### config.mk
export PLATFORM = ihp-sg13g2
export DESIGN_NAME = draw_write_arbiter
export DESIGN_NICKNAME = d
export VERILOG_FILES = /design/src/rtl/draw_pkg.sv /design/src/rtl/draw_pixel_sink.sv /design/src/rtl/draw_write_arbiter.sv
export SDC_FILE = /design/constraint.sdc
export NUM_CORES = 1
export LEC_CHECK = 0
export BUFFER_PORTS_ARGS = -buffer_cell sg13g2_buf_2
export CORE_MARGIN = 35
export CORE_UTILIZATION = 35
export CTS_BUF_LIST = sg13g2_buf_4
export CTS_CLUSTER_SIZE = 5
export DETAILED_ROUTE_END_ITERATION = 8
export GPL_TIMING_DRIVEN = 0
export PLACE_DENSITY = 0.62
export SYNTH_ARGS = -nofsm -noshare
export SYNTH_HDL_FRONTEND = slang
export SYNTH_SLANG_ARGS = --single-unit
export TNS_END_PERCENT = 20
### constraint.sdc
create_clock -name clk -period 2 [get_ports clk]
set_input_delay 0.4 -clock clk [delete_from_list [all_inputs] [get_ports clk]]
set_output_delay 0.4 -clock clk [all_outputs]
set_load 0.05 [all_outputs]
### src/rtl/draw_pkg.sv
// Shared widths, constants and state encoding for the draw-manager write path.
package draw_pkg;
    localparam int SOURCE_SEL_ADDRW  = 3;
    localparam int COLOR_DEPTH       = 8;
    localparam int DRAW_WIDTH        = 640;
    localparam int DRAW_HEIGHT       = 480;
    localparam int DRAW_WIDTH_ADDRW  = 10;
    localparam int DRAW_HEIGHT_ADDRW = 9;
    localparam int FB_ADDRW          = 19;

    // All-ones select value is reserved to mean "nobody owns the bus".
    localparam logic [SOURCE_SEL_ADDRW-1:0] SOURCE_NONE = '1;

    typedef enum logic [2:0] {
        ARB_IDLE,
        ARB_GRANT,
        ARB_STREAM,
        ARB_NEXT,
        ARB_DONE
    } arb_state_t;

    function automatic logic [FB_ADDRW-1:0] fb_linear_addr(
        input logic [DRAW_WIDTH_ADDRW-1:0]  x,
        input logic [DRAW_HEIGHT_ADDRW-1:0] y
    );
        return FB_ADDRW'(y) * FB_ADDRW'(DRAW_WIDTH) + FB_ADDRW'(x);
    endfunction
endpackage

### src/rtl/draw_pixel_sink.sv
// Clips captured pixels, forms the linear framebuffer address and registers the write.
// Build option DRAW_ARB_STATS_EN adds written/dropped pixel counters.
module draw_pixel_sink
    import draw_pkg::*;
(
    input  logic                         clk,
    input  logic                         resetN,
    input  logic                         cap_i,
    input  logic [COLOR_DEPTH-1:0]       color_i,
    input  logic                         transparent_i,
    input  logic [DRAW_WIDTH_ADDRW-1:0]  x_i,
    input  logic [DRAW_HEIGHT_ADDRW-1:0] y_i,
`ifdef DRAW_ARB_STATS_EN
    input  logic                         stat_clr_i,
    output logic [FB_ADDRW-1:0]          stat_written_o,
    output logic [FB_ADDRW-1:0]          stat_dropped_o,
`endif
    output logic                         fb_we_o,
    output logic [FB_ADDRW-1:0]          fb_addr_o,
    output logic [COLOR_DEPTH-1:0]       fb_data_o,
    output logic                         pipe_empty_o
);
    localparam logic [DRAW_WIDTH_ADDRW:0]  X_LIM = (DRAW_WIDTH_ADDRW + 1)'(DRAW_WIDTH);
    localparam logic [DRAW_HEIGHT_ADDRW:0] Y_LIM = (DRAW_HEIGHT_ADDRW + 1)'(DRAW_HEIGHT);

    logic                   visible;
    logic                   wr_d;
    logic                   fb_we_q;
    logic [FB_ADDRW-1:0]    fb_addr_q;
    logic [COLOR_DEPTH-1:0] fb_data_q;

    assign visible = !transparent_i && ({1'b0, x_i} < X_LIM) && ({1'b0, y_i} < Y_LIM);
    assign wr_d    = cap_i && visible;

    always_ff @(posedge clk or negedge resetN) begin
        if (!resetN) begin
            fb_we_q   <= 1'b0;
            fb_addr_q <= '0;
            fb_data_q <= '0;
        end else begin
            fb_we_q <= wr_d;
            if (wr_d) begin
                fb_addr_q <= fb_linear_addr(x_i, y_i);
                fb_data_q <= color_i;
            end
        end
    end

    assign fb_we_o      = fb_we_q;
    assign fb_addr_o    = fb_addr_q;
    assign fb_data_o    = fb_data_q;
    // Single register stage, so the pipe is empty whenever no write is presented.
    assign pipe_empty_o = !fb_we_q;

`ifdef DRAW_ARB_STATS_EN
    logic [FB_ADDRW-1:0] stat_written_q;
    logic [FB_ADDRW-1:0] stat_dropped_q;

    // Captures only occur inside a round, so the counts hold on their own after frame_done.
    always_ff @(posedge clk or negedge resetN) begin
        if (!resetN) begin
            stat_written_q <= '0;
            stat_dropped_q <= '0;
        end else if (stat_clr_i) begin
            stat_written_q <= '0;
            stat_dropped_q <= '0;
        end else if (cap_i) begin
            if (visible) stat_written_q <= stat_written_q + FB_ADDRW'(1);
            else         stat_dropped_q <= stat_dropped_q + FB_ADDRW'(1);
        end
    end

    assign stat_written_o = stat_written_q;
    assign stat_dropped_o = stat_dropped_q;
`endif
endmodule

### src/rtl/draw_write_arbiter.sv
// Write-bus arbiter: grants every draw source in turn each frame and forwards its pixels.
// Build option DRAW_ARB_STATS_EN exposes per-frame written/dropped pixel counts.
module draw_write_arbiter
    import draw_pkg::*;
#(
    parameter int SOURCES_COUNT = 4,
    parameter int GRANT_TIMEOUT = 64
) (
    input  logic                         clk,
    input  logic                         resetN,
    input  logic                         frame_start,
    output logic                         busy,
    output logic                         frame_done,
    output logic                         source_timeout,
    output logic                         frame_overrun,
    output logic [SOURCE_SEL_ADDRW-1:0]  write_source_sel,
    output logic                         write_awaited,
    input  logic                         write_active,
    input  logic [COLOR_DEPTH-1:0]       write_color_data,
    input  logic                         write_transparent,
    input  logic [DRAW_WIDTH_ADDRW-1:0]  write_x_addr,
    input  logic [DRAW_HEIGHT_ADDRW-1:0] write_y_addr,
    output logic                         fb_we,
    output logic [FB_ADDRW-1:0]          fb_addr,
    output logic [COLOR_DEPTH-1:0]       fb_data
`ifdef DRAW_ARB_STATS_EN
    ,
    output logic [FB_ADDRW-1:0]          stat_written,
    output logic [FB_ADDRW-1:0]          stat_dropped
`endif
);
    // state  | meaning
    // IDLE   | no round running; bus ignored
    // GRANT  | src_q selected, waiting for its first pixel
    // STREAM | src_q streaming; first idle cycle ends its turn
    // NEXT   | one-cycle gap, bus deselected
    // DONE   | waiting for the last write to drain, then frame_done

    localparam int CNT_W = (GRANT_TIMEOUT > 1) ? $clog2(GRANT_TIMEOUT) : 1;
    localparam logic [CNT_W-1:0]            CNT_LAST = CNT_W'(GRANT_TIMEOUT - 1);
    localparam logic [SOURCE_SEL_ADDRW-1:0] SRC_LAST = SOURCE_SEL_ADDRW'(SOURCES_COUNT - 1);

    arb_state_t                  state_q, state_d;
    logic [SOURCE_SEL_ADDRW-1:0] src_q, src_d;
    logic [CNT_W-1:0]            cnt_q, cnt_d;
    logic                        timeout_q, timeout_d;
    logic                        overrun_q, overrun_d;
    logic                        act;
    logic                        cap;
    logic                        accept;
    logic                        pipe_empty;

    // A floating or unknown bus line must read as inactive.
    always_comb begin
        act = 1'b0;
        if (write_active == 1'b1) act = 1'b1;
    end

    always_comb begin
        state_d   = state_q;
        src_d     = src_q;
        cnt_d     = cnt_q;
        timeout_d = 1'b0;
        cap       = 1'b0;
        accept    = 1'b0;
        case (state_q)
            ARB_IDLE: begin
                if (frame_start) begin
                    accept  = 1'b1;
                    state_d = ARB_GRANT;
                    src_d   = '0;
                    cnt_d   = '0;
                end
            end
            ARB_GRANT: begin
                if (act) begin
                    cap     = 1'b1;
                    state_d = ARB_STREAM;
                end else if (cnt_q == CNT_LAST) begin
                    timeout_d = 1'b1;
                    state_d   = ARB_NEXT;
                end else begin
                    cnt_d = cnt_q + CNT_W'(1);
                end
            end
            ARB_STREAM: begin
                if (act) cap = 1'b1;
                else     state_d = ARB_NEXT;
            end
            ARB_NEXT: begin
                if (src_q == SRC_LAST) begin
                    state_d = ARB_DONE;
                end else begin
                    src_d   = src_q + SOURCE_SEL_ADDRW'(1);
                    cnt_d   = '0;
                    state_d = ARB_GRANT;
                end
            end
            ARB_DONE: begin
                if (pipe_empty) state_d = ARB_IDLE;
            end
            default: state_d = ARB_IDLE;
        endcase
    end

    always_comb begin
        busy             = (state_q != ARB_IDLE);
        frame_done       = (state_q == ARB_DONE) && pipe_empty;
        write_awaited    = (state_q == ARB_GRANT);
        write_source_sel = SOURCE_NONE;
        if (state_q == ARB_GRANT || state_q == ARB_STREAM) write_source_sel = src_q;
    end

    // busy already covers the frame_done cycle, so a coincident frame_start is an overrun.
    assign overrun_d = overrun_q | (frame_start & busy);

    always_ff @(posedge clk or negedge resetN) begin
        if (!resetN) begin
            state_q   <= ARB_IDLE;
            src_q     <= '0;
            cnt_q     <= '0;
            timeout_q <= 1'b0;
            overrun_q <= 1'b0;
        end else begin
            state_q   <= state_d;
            src_q     <= src_d;
            cnt_q     <= cnt_d;
            timeout_q <= timeout_d;
            overrun_q <= overrun_d;
        end
    end

    assign source_timeout = timeout_q;
    assign frame_overrun  = overrun_q;

    draw_pixel_sink u_sink (
        .clk           (clk),
        .resetN        (resetN),
        .cap_i         (cap),
        .color_i       (write_color_data),
        .transparent_i (write_transparent),
        .x_i           (write_x_addr),
        .y_i           (write_y_addr),
`ifdef DRAW_ARB_STATS_EN
        .stat_clr_i    (accept),
        .stat_written_o(stat_written),
        .stat_dropped_o(stat_dropped),
`endif
        .fb_we_o       (fb_we),
        .fb_addr_o     (fb_addr),
        .fb_data_o     (fb_data),
        .pipe_empty_o  (pipe_empty)
    );
endmodule
==> results.txt, run 1 <==
Net Sw Frac: 0.381
Synth Instances: 341
Netlist Area Pre-Place: 5080 um^2
DRC Markers: 0
arrival time at the worst endpoint: 1970 ps
max-fanout violation count: 0
Synth cell types: 32
fin crit period: 1870 ps
Metal2 Wirelength: 6370 um
hold path endpoint: u_sink.fb_addr_o[13]
gr usage total: 0.0446
CP Class: input port to flip-flop
worst path required time: 2100 ps
Seq cells post-synth: 42
RSZ-0062 raised after global routing: false
fin crit share: 0.934
Fill cells: 891
Sequential Area: 2060 um^2
combinational power share: 0.433
capturing point of the worst reg2reg path: u_sink.fb_data_o[0]
Placed Instances: 428
vias in the first global route: 2859
endpoints failing setup: 0
Critical Path Source Type: input port
# rows: 31
WL per Instance: 27.3 um
Initial Utilization: 0.361
CP max stage delay: 230 ps
largest cells by area after synthesis: dfrbpq_1 41%, o21ai_1 6.3%, mux2_1 5.7%
largest net degree at the start of global routing: 9
Avg Inst Size Synth: 14.9 um^2
fmax: 535 MHz
reg-to-reg startpoint: state_q[0]
R2R setup slack: 180 ps
H-tree lvl count: 3
global-route wire length before repair: 18900 um
Syn Nets: 373
antenna-violating nets left: 0
fin nets: 472
Layout Cells excl Fill: 444
Metal4 wire len: 177 um
die area: 36300 um^2
share of the synthesized area in the top cell type: 0.405
GPL Wtd Cong: 0.526
Slew Limit Fails: 0
Worst-Skew Late Latency: 230 ps
grt ovf: 0
Port Buffers: 63
Synth area leader: dfrbpq_1
# IOs: 68
Hold WC Path Type: flip-flop to flip-flop
Reg clk slew, reported paths: 50 ps
DRT iter0 DRCs: 169
outcome: finished, final reports clean
Reg power frac: 0.464
post-DP HPWL: 9810 um
Core ar.: 14100 um^2
Max Cap Violations: 0
Max VDD drop: 0.00984 V
Cell Pwr Density: 610 nW/um^2
Seq/Total Area, Yosys: 0.405
Synth warnings: 1
reg2reg path depth: 14
Setup Skew: 8.25 ps
worst hold start: u_sink.fb_addr_o[13]
Rel. slew slack: 0.890
Via density: 6.07
width of the chip: 190 um
worst-path cell chain: buf_2 > buf_4 > buf_1 > buf_2 > buf_1 > inv_2 > a221oi_1 > a21oi_1 > o21ai_1 > and3_1 > nand4_1 > a22oi_1
worst-path maximum fanout: 8
clock buffers created by TritonCTS: 9
Max stage delay cell, worst path: a221oi_1
CP endpoint kind: flip-flop
CTS Root Buffer Type: buf_4
first-pass iteration count of the detailed router: 4
Pleak: 0.528 uW
Via Count: 2696
hold_buf cts: 0
Final Routed Wirelength: 12100 um
WL Metal3: 5560 um
Final Hold Fails: 0
Fin Hold WS: 285 ps
Multi-input gate area: 2640 um^2
Hold Crit Depth: 2
Slew @ Worst Pin: 276 ps
Area Overhead vs Synth: 18.5%
CTS tree: built
clk sinks: 42
internal power: 2270 uW
initial antenna violation count: 0
final design utilization: 0.428
clock share of power: 0.103
tap cells: 0
Die Span Y: 190 um
clock tree buffer depth: 2
share of layout cells above drive strength 1: 0.214
P_sw: 1400 uW
Antenna diodes: 0
## Yosys cell counts
library cell / instances
nand2_1: 36
nand4_1: 9
nor4_1: 1
xor2_1: 5
buf_1: 8
a21oi_1: 13
mux2_1: 16
a21o_1: 15
buf_4: 2
buf_16: 1
inv_1: 19
nor2b_1: 6
and3_1: 2
o21ai_1: 35
and4_1: 2
a221oi_1: 9
nand3_1: 17
or2_1: 6
nor3_1: 15
nand2b_1: 4
nor2_2: 1
nand3b_1: 1
and2_1: 14
inv_2: 1
nor2b_2: 1
dfrbpq_1: 42
xnor2_1: 15
buf_2: 10
buf_8: 2
or3_1: 3
nor2_1: 23
a22oi_1: 7
## through the flow
stage               setup TNS [ps]  setup WS, ps  instance area [um^2]  total power (uW)
finish                           0           131                  6020              3670
floorplan                        0           445                  5080              2800
global route                     0          5.53                  6020              3860
global placement                 0           187                  5650              3270
CTS                              0          36.5                  6010              3700
detailed placement           -2530          -296                  5830              3310
## worst max-delay path, delay by kind of cell
| family | cells | cell delay (ps) |
|---|---|---|
| compound gates | 4 | 500 |
| buf+inv | 6 | 780 |
| simple gates | 2 | 280 |
## power by group through the flow
stage | sequential [uW] | combinational, uW | clock, uW
final | 1710 | 1590 | 379
after global routing | 1730 | 1710 | 419
after CTS | 1710 | 1610 | 387
after detailed placement | 1720 | 1590 | 0
after global placement | 1710 | 1560 | 0
after floorplan | 2120 | 681 | 0
## how the worst max path moves through the flow
stage	end	start	slack (ps)	cells past startpoint
after floorplan	u_sink.fb_addr_o[18]	write_y_addr[1]	450	9
after global placement	u_sink.fb_addr_o[18]	write_y_addr[4]	190	10
after detailed placement	u_sink.fb_data_o[4]	write_x_addr[8]	-300	11
after CTS	u_sink.fb_data_o[0]	state_q[0]	40	14
after global routing	u_sink.fb_addr_o[18]	write_y_addr[4]	6	12
final	u_sink.fb_addr_o[18]	write_y_addr[4]	130	12
## cell usage in the layout (no fill, tap or decap), types with 2 or more instances in the layout
cell / count
buf_2: 74
dfrbpq_1: 42
nand2_1: 36
o21ai_1: 35
buf_1: 29
inv_1: 24
nor2_1: 23
nand3_1: 17
mux2_1: 16
nor3_1: 15
xnor2_1: 15
a21o_1: 15
and2_1: 14
buf_4: 14
a21oi_1: 13
nand4_1: 9
a221oi_1: 9
a22oi_1: 7
or2_1: 6
nor2b_1: 6
xor2_1: 5
nand2b_1: 4
or3_1: 3
inv_2: 2
buf_8: 2
and4_1: 2
and3_1: 2
## registers in the layout, indices dropped and copies added (netlist names)
| signal | flops |
|---|---|
| u_sink.fb_addr_o | 19 |
| u_sink.fb_data_o | 8 |
| cnt_q | 6 |
| src_q | 3 |
| state_q | 3 |
| frame_overrun | 1 |
| source_timeout | 1 |
| u_sink.fb_we_o | 1 |
## cell families (layout without fill, tap and decap cells)
| family | count (synthesis) | count (layout) | synth area share |
|---|---|---|---|
| xor gates and xnor gates | 20 | 20 | 0.0571 |
| buffers and inverters | 43 | 146 | 0.0750 |
| DFF | 42 | 42 | 0.405 |
| and+or+nand+nor | 141 | 141 | 0.242 |
| AOI/OAI and AO/OA | 79 | 79 | 0.164 |
| muxes | 16 | 16 | 0.0571 |
## cell type report
| class | instances | area share |
|---|---|---|
| inverters | 20 | 0.0187 |
| clock buffers | 9 | 0.0217 |
| plain buffers | 23 | 0.0449 |
| multi-input cells | 256 | 0.439 |
| clock inverters | 6 | 0.00542 |
| repair buffers | 88 | 0.129 |
| flip-flops and latches | 42 | 0.342 |
## layer usage
| layer | up-vias | GRT usage | part of all wire |
|---|---|---|---|
| Metal1 | 1420 | - | - |
| Metal2 | 1247 | 0.110 | 0.53 |
| Metal3 | 29 | 0.0716 | 0.46 |
| Metal4 | 0 | 0.000718 | 0.015 |
| Metal5 | - | 0 | 0 |
## repair_timing
item                                    4_1_cts  5_1_grt
endpoints found under the setup margin        8        9
resized for setup                             2        4
gates cloned                                  0        0
pin swaps                                     1        1
setup buffers                                 1        0
(Power assumes the default switching activity.)
==> inputs of run 2 (changes only) <==
--- a/config.mk
+++ b/config.mk
@@ -5,7 +5,7 @@
 export SDC_FILE = /design/constraint.sdc
 export NUM_CORES = 1
 export LEC_CHECK = 0
-export BUFFER_PORTS_ARGS = -buffer_cell sg13g2_buf_2
+export BUFFER_PORTS_ARGS = -buffer_cell sg13g2_buf_4
 export CORE_MARGIN = 35
 export CORE_UTILIZATION = 35
 export CTS_BUF_LIST = sg13g2_buf_4
==> run 2 against run 1 <==
Worst setup slack gained 19 ps. Wire length fell by 2.3%. Design area increased by 5.7%. Core utilization up 2.4 points. Largest cell class unchanged. Fmax is 1.0% higher. Die area is the same. First-iteration DRC count down 36%. Clock skew decreased by 5.5 ps. Sequential share of layout area shrank 1.8 points. Register-to-register slack got worse by 20 ps.
==> results.txt, run 2 (synthesis results as in run 1) <==
antenna-violating nets left: 0 (unchanged)
WL Metal3: 5500 um (was 5560 um)
Area Overhead vs Synth: 25.3% (was 18.5%)
hold path endpoint: frame_overrun (was u_sink.fb_addr_o[13])
Antenna diodes: 0 (unchanged)
Hold Crit Depth: 1 (was 2)
worst hold start: frame_overrun (was u_sink.fb_addr_o[13])
tap cells: 0 (unchanged)
gr usage total: 0.0436 (was 0.0446)
worst-path maximum fanout: 8 (unchanged)
Rel. slew slack: 0.882 (was 0.890)
Sequential Area: 2060 um^2 (unchanged)
internal power: 2430 uW (was 2270 uW)
Reg power frac: 0.450 (was 0.464)
Worst-Skew Late Latency: 230 ps (about the same)
Net Sw Frac: 0.363 (was 0.381)
Port Buffers: 63 (unchanged)
reg-to-reg startpoint: state_q[0] (unchanged)
dpl ws: -236 ps (was -296 ps)
Metal2 Wirelength: 6100 um (was 6370 um)
Fill cells: 864 (was 891)
width of the chip: 190 um (unchanged)
clock share of power: 0.096 (was 0.103)
hold_buf cts: 0 (unchanged)
RSZ-0062 raised after global routing: false (unchanged)
Pleak: 0.518 uW (was 0.528 uW)
clock tree buffer depth: 2 (unchanged)
Via density: 6.03 (was 6.07)
Max Cap Violations: 0 (unchanged)
largest net degree at the start of global routing: 9 (unchanged)
WL per Instance: 26.6 um (was 27.3 um)
CTS tree: built (unchanged)
clk sinks: 42 (unchanged)
# IOs: 68 (unchanged)
Slew Limit Fails: 0 (unchanged)
vias in the first global route: 2841 (was 2859)
first-pass iteration count of the detailed router: 4 (unchanged)
fin crit share: 0.925 (was 0.934)
GPL Wtd Cong: 0.509 (was 0.526)
Cell Pwr Density: 599 nW/um^2 (was 610 nW/um^2)
R2R setup slack: 160 ps (was 180 ps)
fin nets: 472 (unchanged)
clock buffers created by TritonCTS: 9 (unchanged)
Final Routed Wirelength: 11800 um (was 12100 um)
Via Count: 2678 (was 2696)
global-route wire length before repair: 18200 um (was 18900 um)
Max stage delay cell, worst path: a221oi_1 (unchanged)
most frequent cells in the layout: 77 x buf_4, 42 x dfrbpq_1, 36 x nand2_1 (was 74 x buf_2, 42 x dfrbpq_1, 36 x nand2_1)
worst-path cell chain: buf_4 > buf_4 > buf_1 > buf_2 > buf_1 > inv_2 > a221oi_1 > a21oi_1 > o21ai_1 > and3_1 > nand4_1 > a22oi_1 (was buf_2 > buf_4 > buf_1 > buf_2 > buf_1 > inv_2 > a221oi_1 > a21oi_1 > o21ai_1 > and3_1 > nand4_1 > a22oi_1)
fmax: 541 MHz (was 535 MHz)
Initial Utilization: 0.361 (unchanged)
capturing point of the worst reg2reg path: u_sink.fb_data_o[6] (was u_sink.fb_data_o[0])
# rows: 31 (unchanged)
Slew @ Worst Pin: 297 ps (was 276 ps)
Design Power: 3810 uW (was 3670 uW)
Max VDD drop: 0.0137 V (was 0.00984 V)
Die Span Y: 190 um (unchanged)
Hold WC Path Type: flip-flop to flip-flop (unchanged)
post-DP HPWL: 9840 um (was 9810 um)
Core ar.: 14100 um^2 (unchanged)
Setup Skew: 2.79 ps (was 8.25 ps)
Reg clk slew, reported paths: 40 ps (was 50 ps)
DRT iter0 DRCs: 108 (was 169)
Metal4 wire len: 223 um (was 177 um)
combinational power share: 0.454 (was 0.433)
grt ovf: 0 (unchanged)
fin crit period: 1850 ps (was 1870 ps)
Critical Path Source Type: input port (unchanged)
outcome: finished, final reports clean (unchanged)
CTS Root Buffer Type: buf_4 (unchanged)
Final WS setup: 150 ps (was 131 ps)
CP max stage delay: 220 ps (was 230 ps)
P_sw: 1380 uW (was 1400 uW)
arrival time at the worst endpoint: 1950 ps (was 1970 ps)
CP endpoint kind: flip-flop (unchanged)
H-tree lvl count: 3 (unchanged)
commonest non-fill, non-tap cell in the layout: buf_4 (was buf_2)
Multi-input gate area: 2640 um^2 (unchanged)
die area: 36300 um^2 (unchanged)
share of layout cells above drive strength 1: 0.214 (unchanged)
max-fanout violation count: 0 (unchanged)
reg2reg path depth: 14 (unchanged)
worst path required time: 2100 ps (about the same)
final design utilization: 0.453 (was 0.428)
max FFs per register: 19 (unchanged)
initial antenna violation count: 0 (unchanged)
CP Class: input port to flip-flop (unchanged)
endpoints failing setup: 0 (unchanged)
Final Hold Fails: 0 (unchanged)
DRC Markers: 0 (unchanged)
==> run 2: changes by cell type in the layout (fill, tap and decap cells not counted) <==
cell   change
buf_2     -63
buf_4     +63
==> run 2: repair_timing <==
action / in CTS / in global routing
setup buffers: 1 / 0
gates resized for setup: 2 / 4
pin swaps: 1 / 3
setup endpoints to repair: 8 / 10
==> run 2: power groups by stage <==
| stage | sequential [uW] | combinational, uW | clock (uW) |
|---|---|---|---|
| 5_1_grt | 1740 | 1870 | 409 |
| 3_3_place_gp | 1730 | 1720 | 0 |
| 3_5_place_dp | 1730 | 1740 | 0 |
| 2_1_floorplan | 2120 | 681 | 0 |
| 4_1_cts | 1720 | 1760 | 378 |
| 6_report | 1710 | 1730 | 367 |
==> run 2: critical path: cells and delay by family <==
kind | cells | cell delay [ps]
buffers and inverters | 6 | 770
and+or+nand+nor | 2 | 290
AOI/OAI and AO/OA | 4 | 480
==> run 2: cell type report <==
| class | instances | area share |
|---|---|---|
| multi-input combinational | 256 | 0.415 |
| sequential | 42 | 0.323 |
| timing repair buffer | 88 | 0.176 |
| buffer | 23 | 0.0425 |
| clock buffer | 9 | 0.0205 |
| inverter | 20 | 0.0177 |
| clock inverter | 6 | 0.00513 |
==> run 2: metrics by stage <==
| step | hold WS, ps | std cells | setup TNS (ps) | instance area [um^2] |
|---|---|---|---|---|
| finish | 289 | 444 | 0 | 6360 |
| global route | 304 | 444 | 0 | 6360 |
| CTS | 293 | 444 | 0 | 6350 |
| detailed placement | 280 | 428 | -2040 | 6170 |
| global placement | 276 | 404 | 0 | 5990 |
| floorplan | 273 | 341 | 0 | 5080 |
==> run 2: how the worst max path moves through the flow <==
stage,startpoint,end,cells after the start
after floorplan,write_y_addr[1],u_sink.fb_addr_o[18],9
after global placement,write_y_addr[4],u_sink.fb_addr_o[18],10
after detailed placement,write_x_addr[8],u_sink.fb_data_o[6],11
after CTS,state_q[0],u_sink.fb_data_o[6],14
after global routing,state_q[0],u_sink.fb_data_o[6],14
final,write_y_addr[4],u_sink.fb_addr_o[18],12
==> run 2: routing by layer <==
layer   part of all wire  up-vias  track usage
Metal5                 0        -            0
Metal4             0.019        0     0.000120
Metal3              0.46       38       0.0723
Metal2              0.52     1223        0.105
Metal1                 -     1417            -
==> inputs of run 3 (changes only) <==
--- a/config.mk
+++ b/config.mk
@@ -6,13 +6,13 @@
 export NUM_CORES = 1
 export LEC_CHECK = 0
 export BUFFER_PORTS_ARGS = -buffer_cell sg13g2_buf_4
-export CORE_MARGIN = 35
 export CORE_UTILIZATION = 35
 export CTS_BUF_LIST = sg13g2_buf_4
 export CTS_CLUSTER_SIZE = 5
 export DETAILED_ROUTE_END_ITERATION = 8
 export GPL_TIMING_DRIVEN = 0
 export PLACE_DENSITY = 0.62
+export RECOVER_POWER = 50
 export SYNTH_ARGS = -nofsm -noshare
 export SYNTH_HDL_FRONTEND = slang
 export SYNTH_SLANG_ARGS = --single-unit
==> run 3 against run 2 <==
Total power fell by 3.0%. Register-to-register slack improved by 30 ps. Non-clock buffer count did not move. Die area fell by 33%. Critical endpoint unchanged.
==> results.txt, run 3 (synthesis results as in run 1) <==
antenna-violating nets left: 0 (unchanged)
fin crit share: 0.930 (was 0.925)
Port Buffers: 63 (unchanged)
Metal2 Wirelength: 5560 um (was 6100 um)
Via density: 6.05 (was 6.03)
dpl ws: -222 ps (was -236 ps)
Slew Limit Fails: 0 (unchanged)
Hold WC Path Type: flip-flop to flip-flop (unchanged)
Initial Utilization: 0.361 (unchanged)
width of the chip: 155 um (was 190 um)
WL Metal3: 4910 um (was 5500 um)
fin crit period: 1860 ps (was 1850 ps)
CP Class: input port to flip-flop (unchanged)
WL per Instance: 24.0 um (was 26.6 um)
reg2reg path depth: 14 (unchanged)
Max VDD drop: 0.00691 V (was 0.0137 V)
Slew @ Worst Pin: 282 ps (was 297 ps)
setup_tns: 0 ps (unchanged)
tap cells: 0 (unchanged)
RSZ-0062 raised after global routing: false (unchanged)
Critical Path Source Type: input port (unchanged)
CTS Root Buffer Type: buf_4 (unchanged)
clock tree buffer depth: 2 (unchanged)
grt ovf: 0 (unchanged)
die area: 24200 um^2 (was 36300 um^2)
post-DP HPWL: 8740 um (was 9840 um)
Antenna diodes: 0 (unchanged)
Area Overhead vs Synth: 23.0% (was 25.3%)
max FFs per register: 19 (unchanged)
capturing point of the worst reg2reg path: u_sink.fb_data_o[5] (was u_sink.fb_data_o[6])
worst path required time: 2100 ps (about the same)
DRT iter0 DRCs: 159 (was 108)
clock buffers created by TritonCTS: 9 (unchanged)
DRC Markers: 0 (unchanged)
Hold Crit Depth: 2 (was 1)
Setup Skew: 3.90 ps (was 2.79 ps)
# IOs: 68 (unchanged)
Metal4 wire len: 180 um (was 223 um)
Max Cap Violations: 0 (unchanged)
vias in the first global route: 2655 (was 2841)
most frequent cells in the layout: 61 x buf_4, 45 x buf_1, 42 x dfrbpq_1 (was 77 x buf_4, 42 x dfrbpq_1, 36 x nand2_1)
Pleak: 0.524 uW (was 0.518 uW)
# rows: 31 (unchanged)
commonest non-fill, non-tap cell in the layout: buf_4 (unchanged)
H-tree lvl count: 3 (unchanged)
CTS tree: built (unchanged)
GPL Wtd Cong: 0.471 (was 0.509)
outcome: finished, final reports clean (unchanged)
Final Hold Fails: 0 (unchanged)
fin nets: 472 (unchanged)
share of layout cells above drive strength 1: 0.178 (was 0.214)
Final WS setup: 139 ps (was 150 ps)
hold_buf cts: 0 (unchanged)
Via Count: 2688 (was 2678)
reg-to-reg startpoint: state_q[0] (unchanged)
largest net degree at the start of global routing: 9 (unchanged)
Reg clk slew, reported paths: 40 ps (about the same)
Design Power: 3700 uW (was 3810 uW)
Die Span Y: 155 um (was 190 um)
post-route cell area: 6250 um^2 (was 6360 um^2)
Fill cells: 870 (was 864)
crit path to: u_sink.fb_addr_o[18] (unchanged)
crit path from: write_y_addr[4] (unchanged)
global-route wire length before repair: 16700 um (was 18200 um)
worst-path maximum fanout: 8 (unchanged)
Rel. slew slack: 0.887 (was 0.882)
endpoints failing setup: 0 (unchanged)
clk sinks: 42 (unchanged)
Final Routed Wirelength: 10700 um (was 11800 um)
R2R setup slack: 190 ps (was 160 ps)
arrival time at the worst endpoint: 1960 ps (was 1950 ps)
fmax: 537 MHz (was 541 MHz)
Worst-Skew Late Latency: 230 ps (about the same)
max-fanout violation count: 0 (unchanged)
Core ar.: 14100 um^2 (unchanged)
initial antenna violation count: 0 (unchanged)
CP endpoint kind: flip-flop (unchanged)
placed inst area: 6170 um^2 (unchanged)
Cell Pwr Density: 592 nW/um^2 (was 599 nW/um^2)
gr usage total: 0.0596 (was 0.0436)
first-pass iteration count of the detailed router: 4 (unchanged)
==> run 3: per-layer routing <==
metal	part of all wire	global-route usage	vias up
Metal5	0	0	-
Metal2	0.52	0.149	1215
Metal4	0.017	0	0
Metal3	0.46	0.0957	53
Metal1	-	-	1420
==> run 3: timing repair <==
action | CTS | global route
gates cloned | 0 | 0
gates resized for setup | 2 | 4
setup buffers | 1 | 0
endpoints found under the setup margin | 8 | 8
pin swaps | 1 | 0
==> run 3: worst max-delay path, cell delays in order <==
cell and delay [ps]:
buf_4 70, buf_4 90, buf_1 160, buf_2 130, buf_1 170, inv_2 120, a221oi_1 240, a21oi_1 70
o21ai_1 90, and3_1 180, nand4_1 120, a22oi_1 100
==> run 3: worst min path at each step <==
| stage | start | endpoint | slack, ps |
|---|---|---|---|
| after floorplan | src_q[1] | src_q[1] | 270 |
| after global placement | u_sink.fb_addr_o[10] | u_sink.fb_addr_o[10] | 280 |
| after detailed placement | u_sink.fb_addr_o[10] | u_sink.fb_addr_o[10] | 280 |
| after CTS | u_sink.fb_addr_o[10] | u_sink.fb_addr_o[10] | 290 |
| after global routing | u_sink.fb_addr_o[10] | u_sink.fb_addr_o[10] | 300 |
| final | u_sink.fb_addr_o[10] | u_sink.fb_addr_o[10] | 280 |
==> run 3: metrics by stage <==
step / hold WS [ps] / utilization / std cells
floorplan: 273 / - / 341
global placement: 276 / 0.426 / 404
detailed placement: 280 / 0.439 / 428
CTS: 292 / 0.452 / 444
global route: 301 / 0.444 / 444
finish: 283 / 0.444 / 444
==> run 3: layout make-up <==
type	count	area (um^2)	share of cell area
Clock inverter	6	32.7	0.00523
Multi-Input combinational cell	256	2640	0.423
Inverter	20	112	0.0180
Timing Repair Buffer	88	1000	0.161
Sequential cell	42	2060	0.329
Buffer	23	270	0.0433
Clock buffer	9	131	0.0209
==> run 3: power breakdown <==
| part | internal [uW] | switching (uW) |
|---|---|---|
| sequential | 1580 | 127 |
| combinational | 582 | 1040 |
| clock | 174 | 188 |
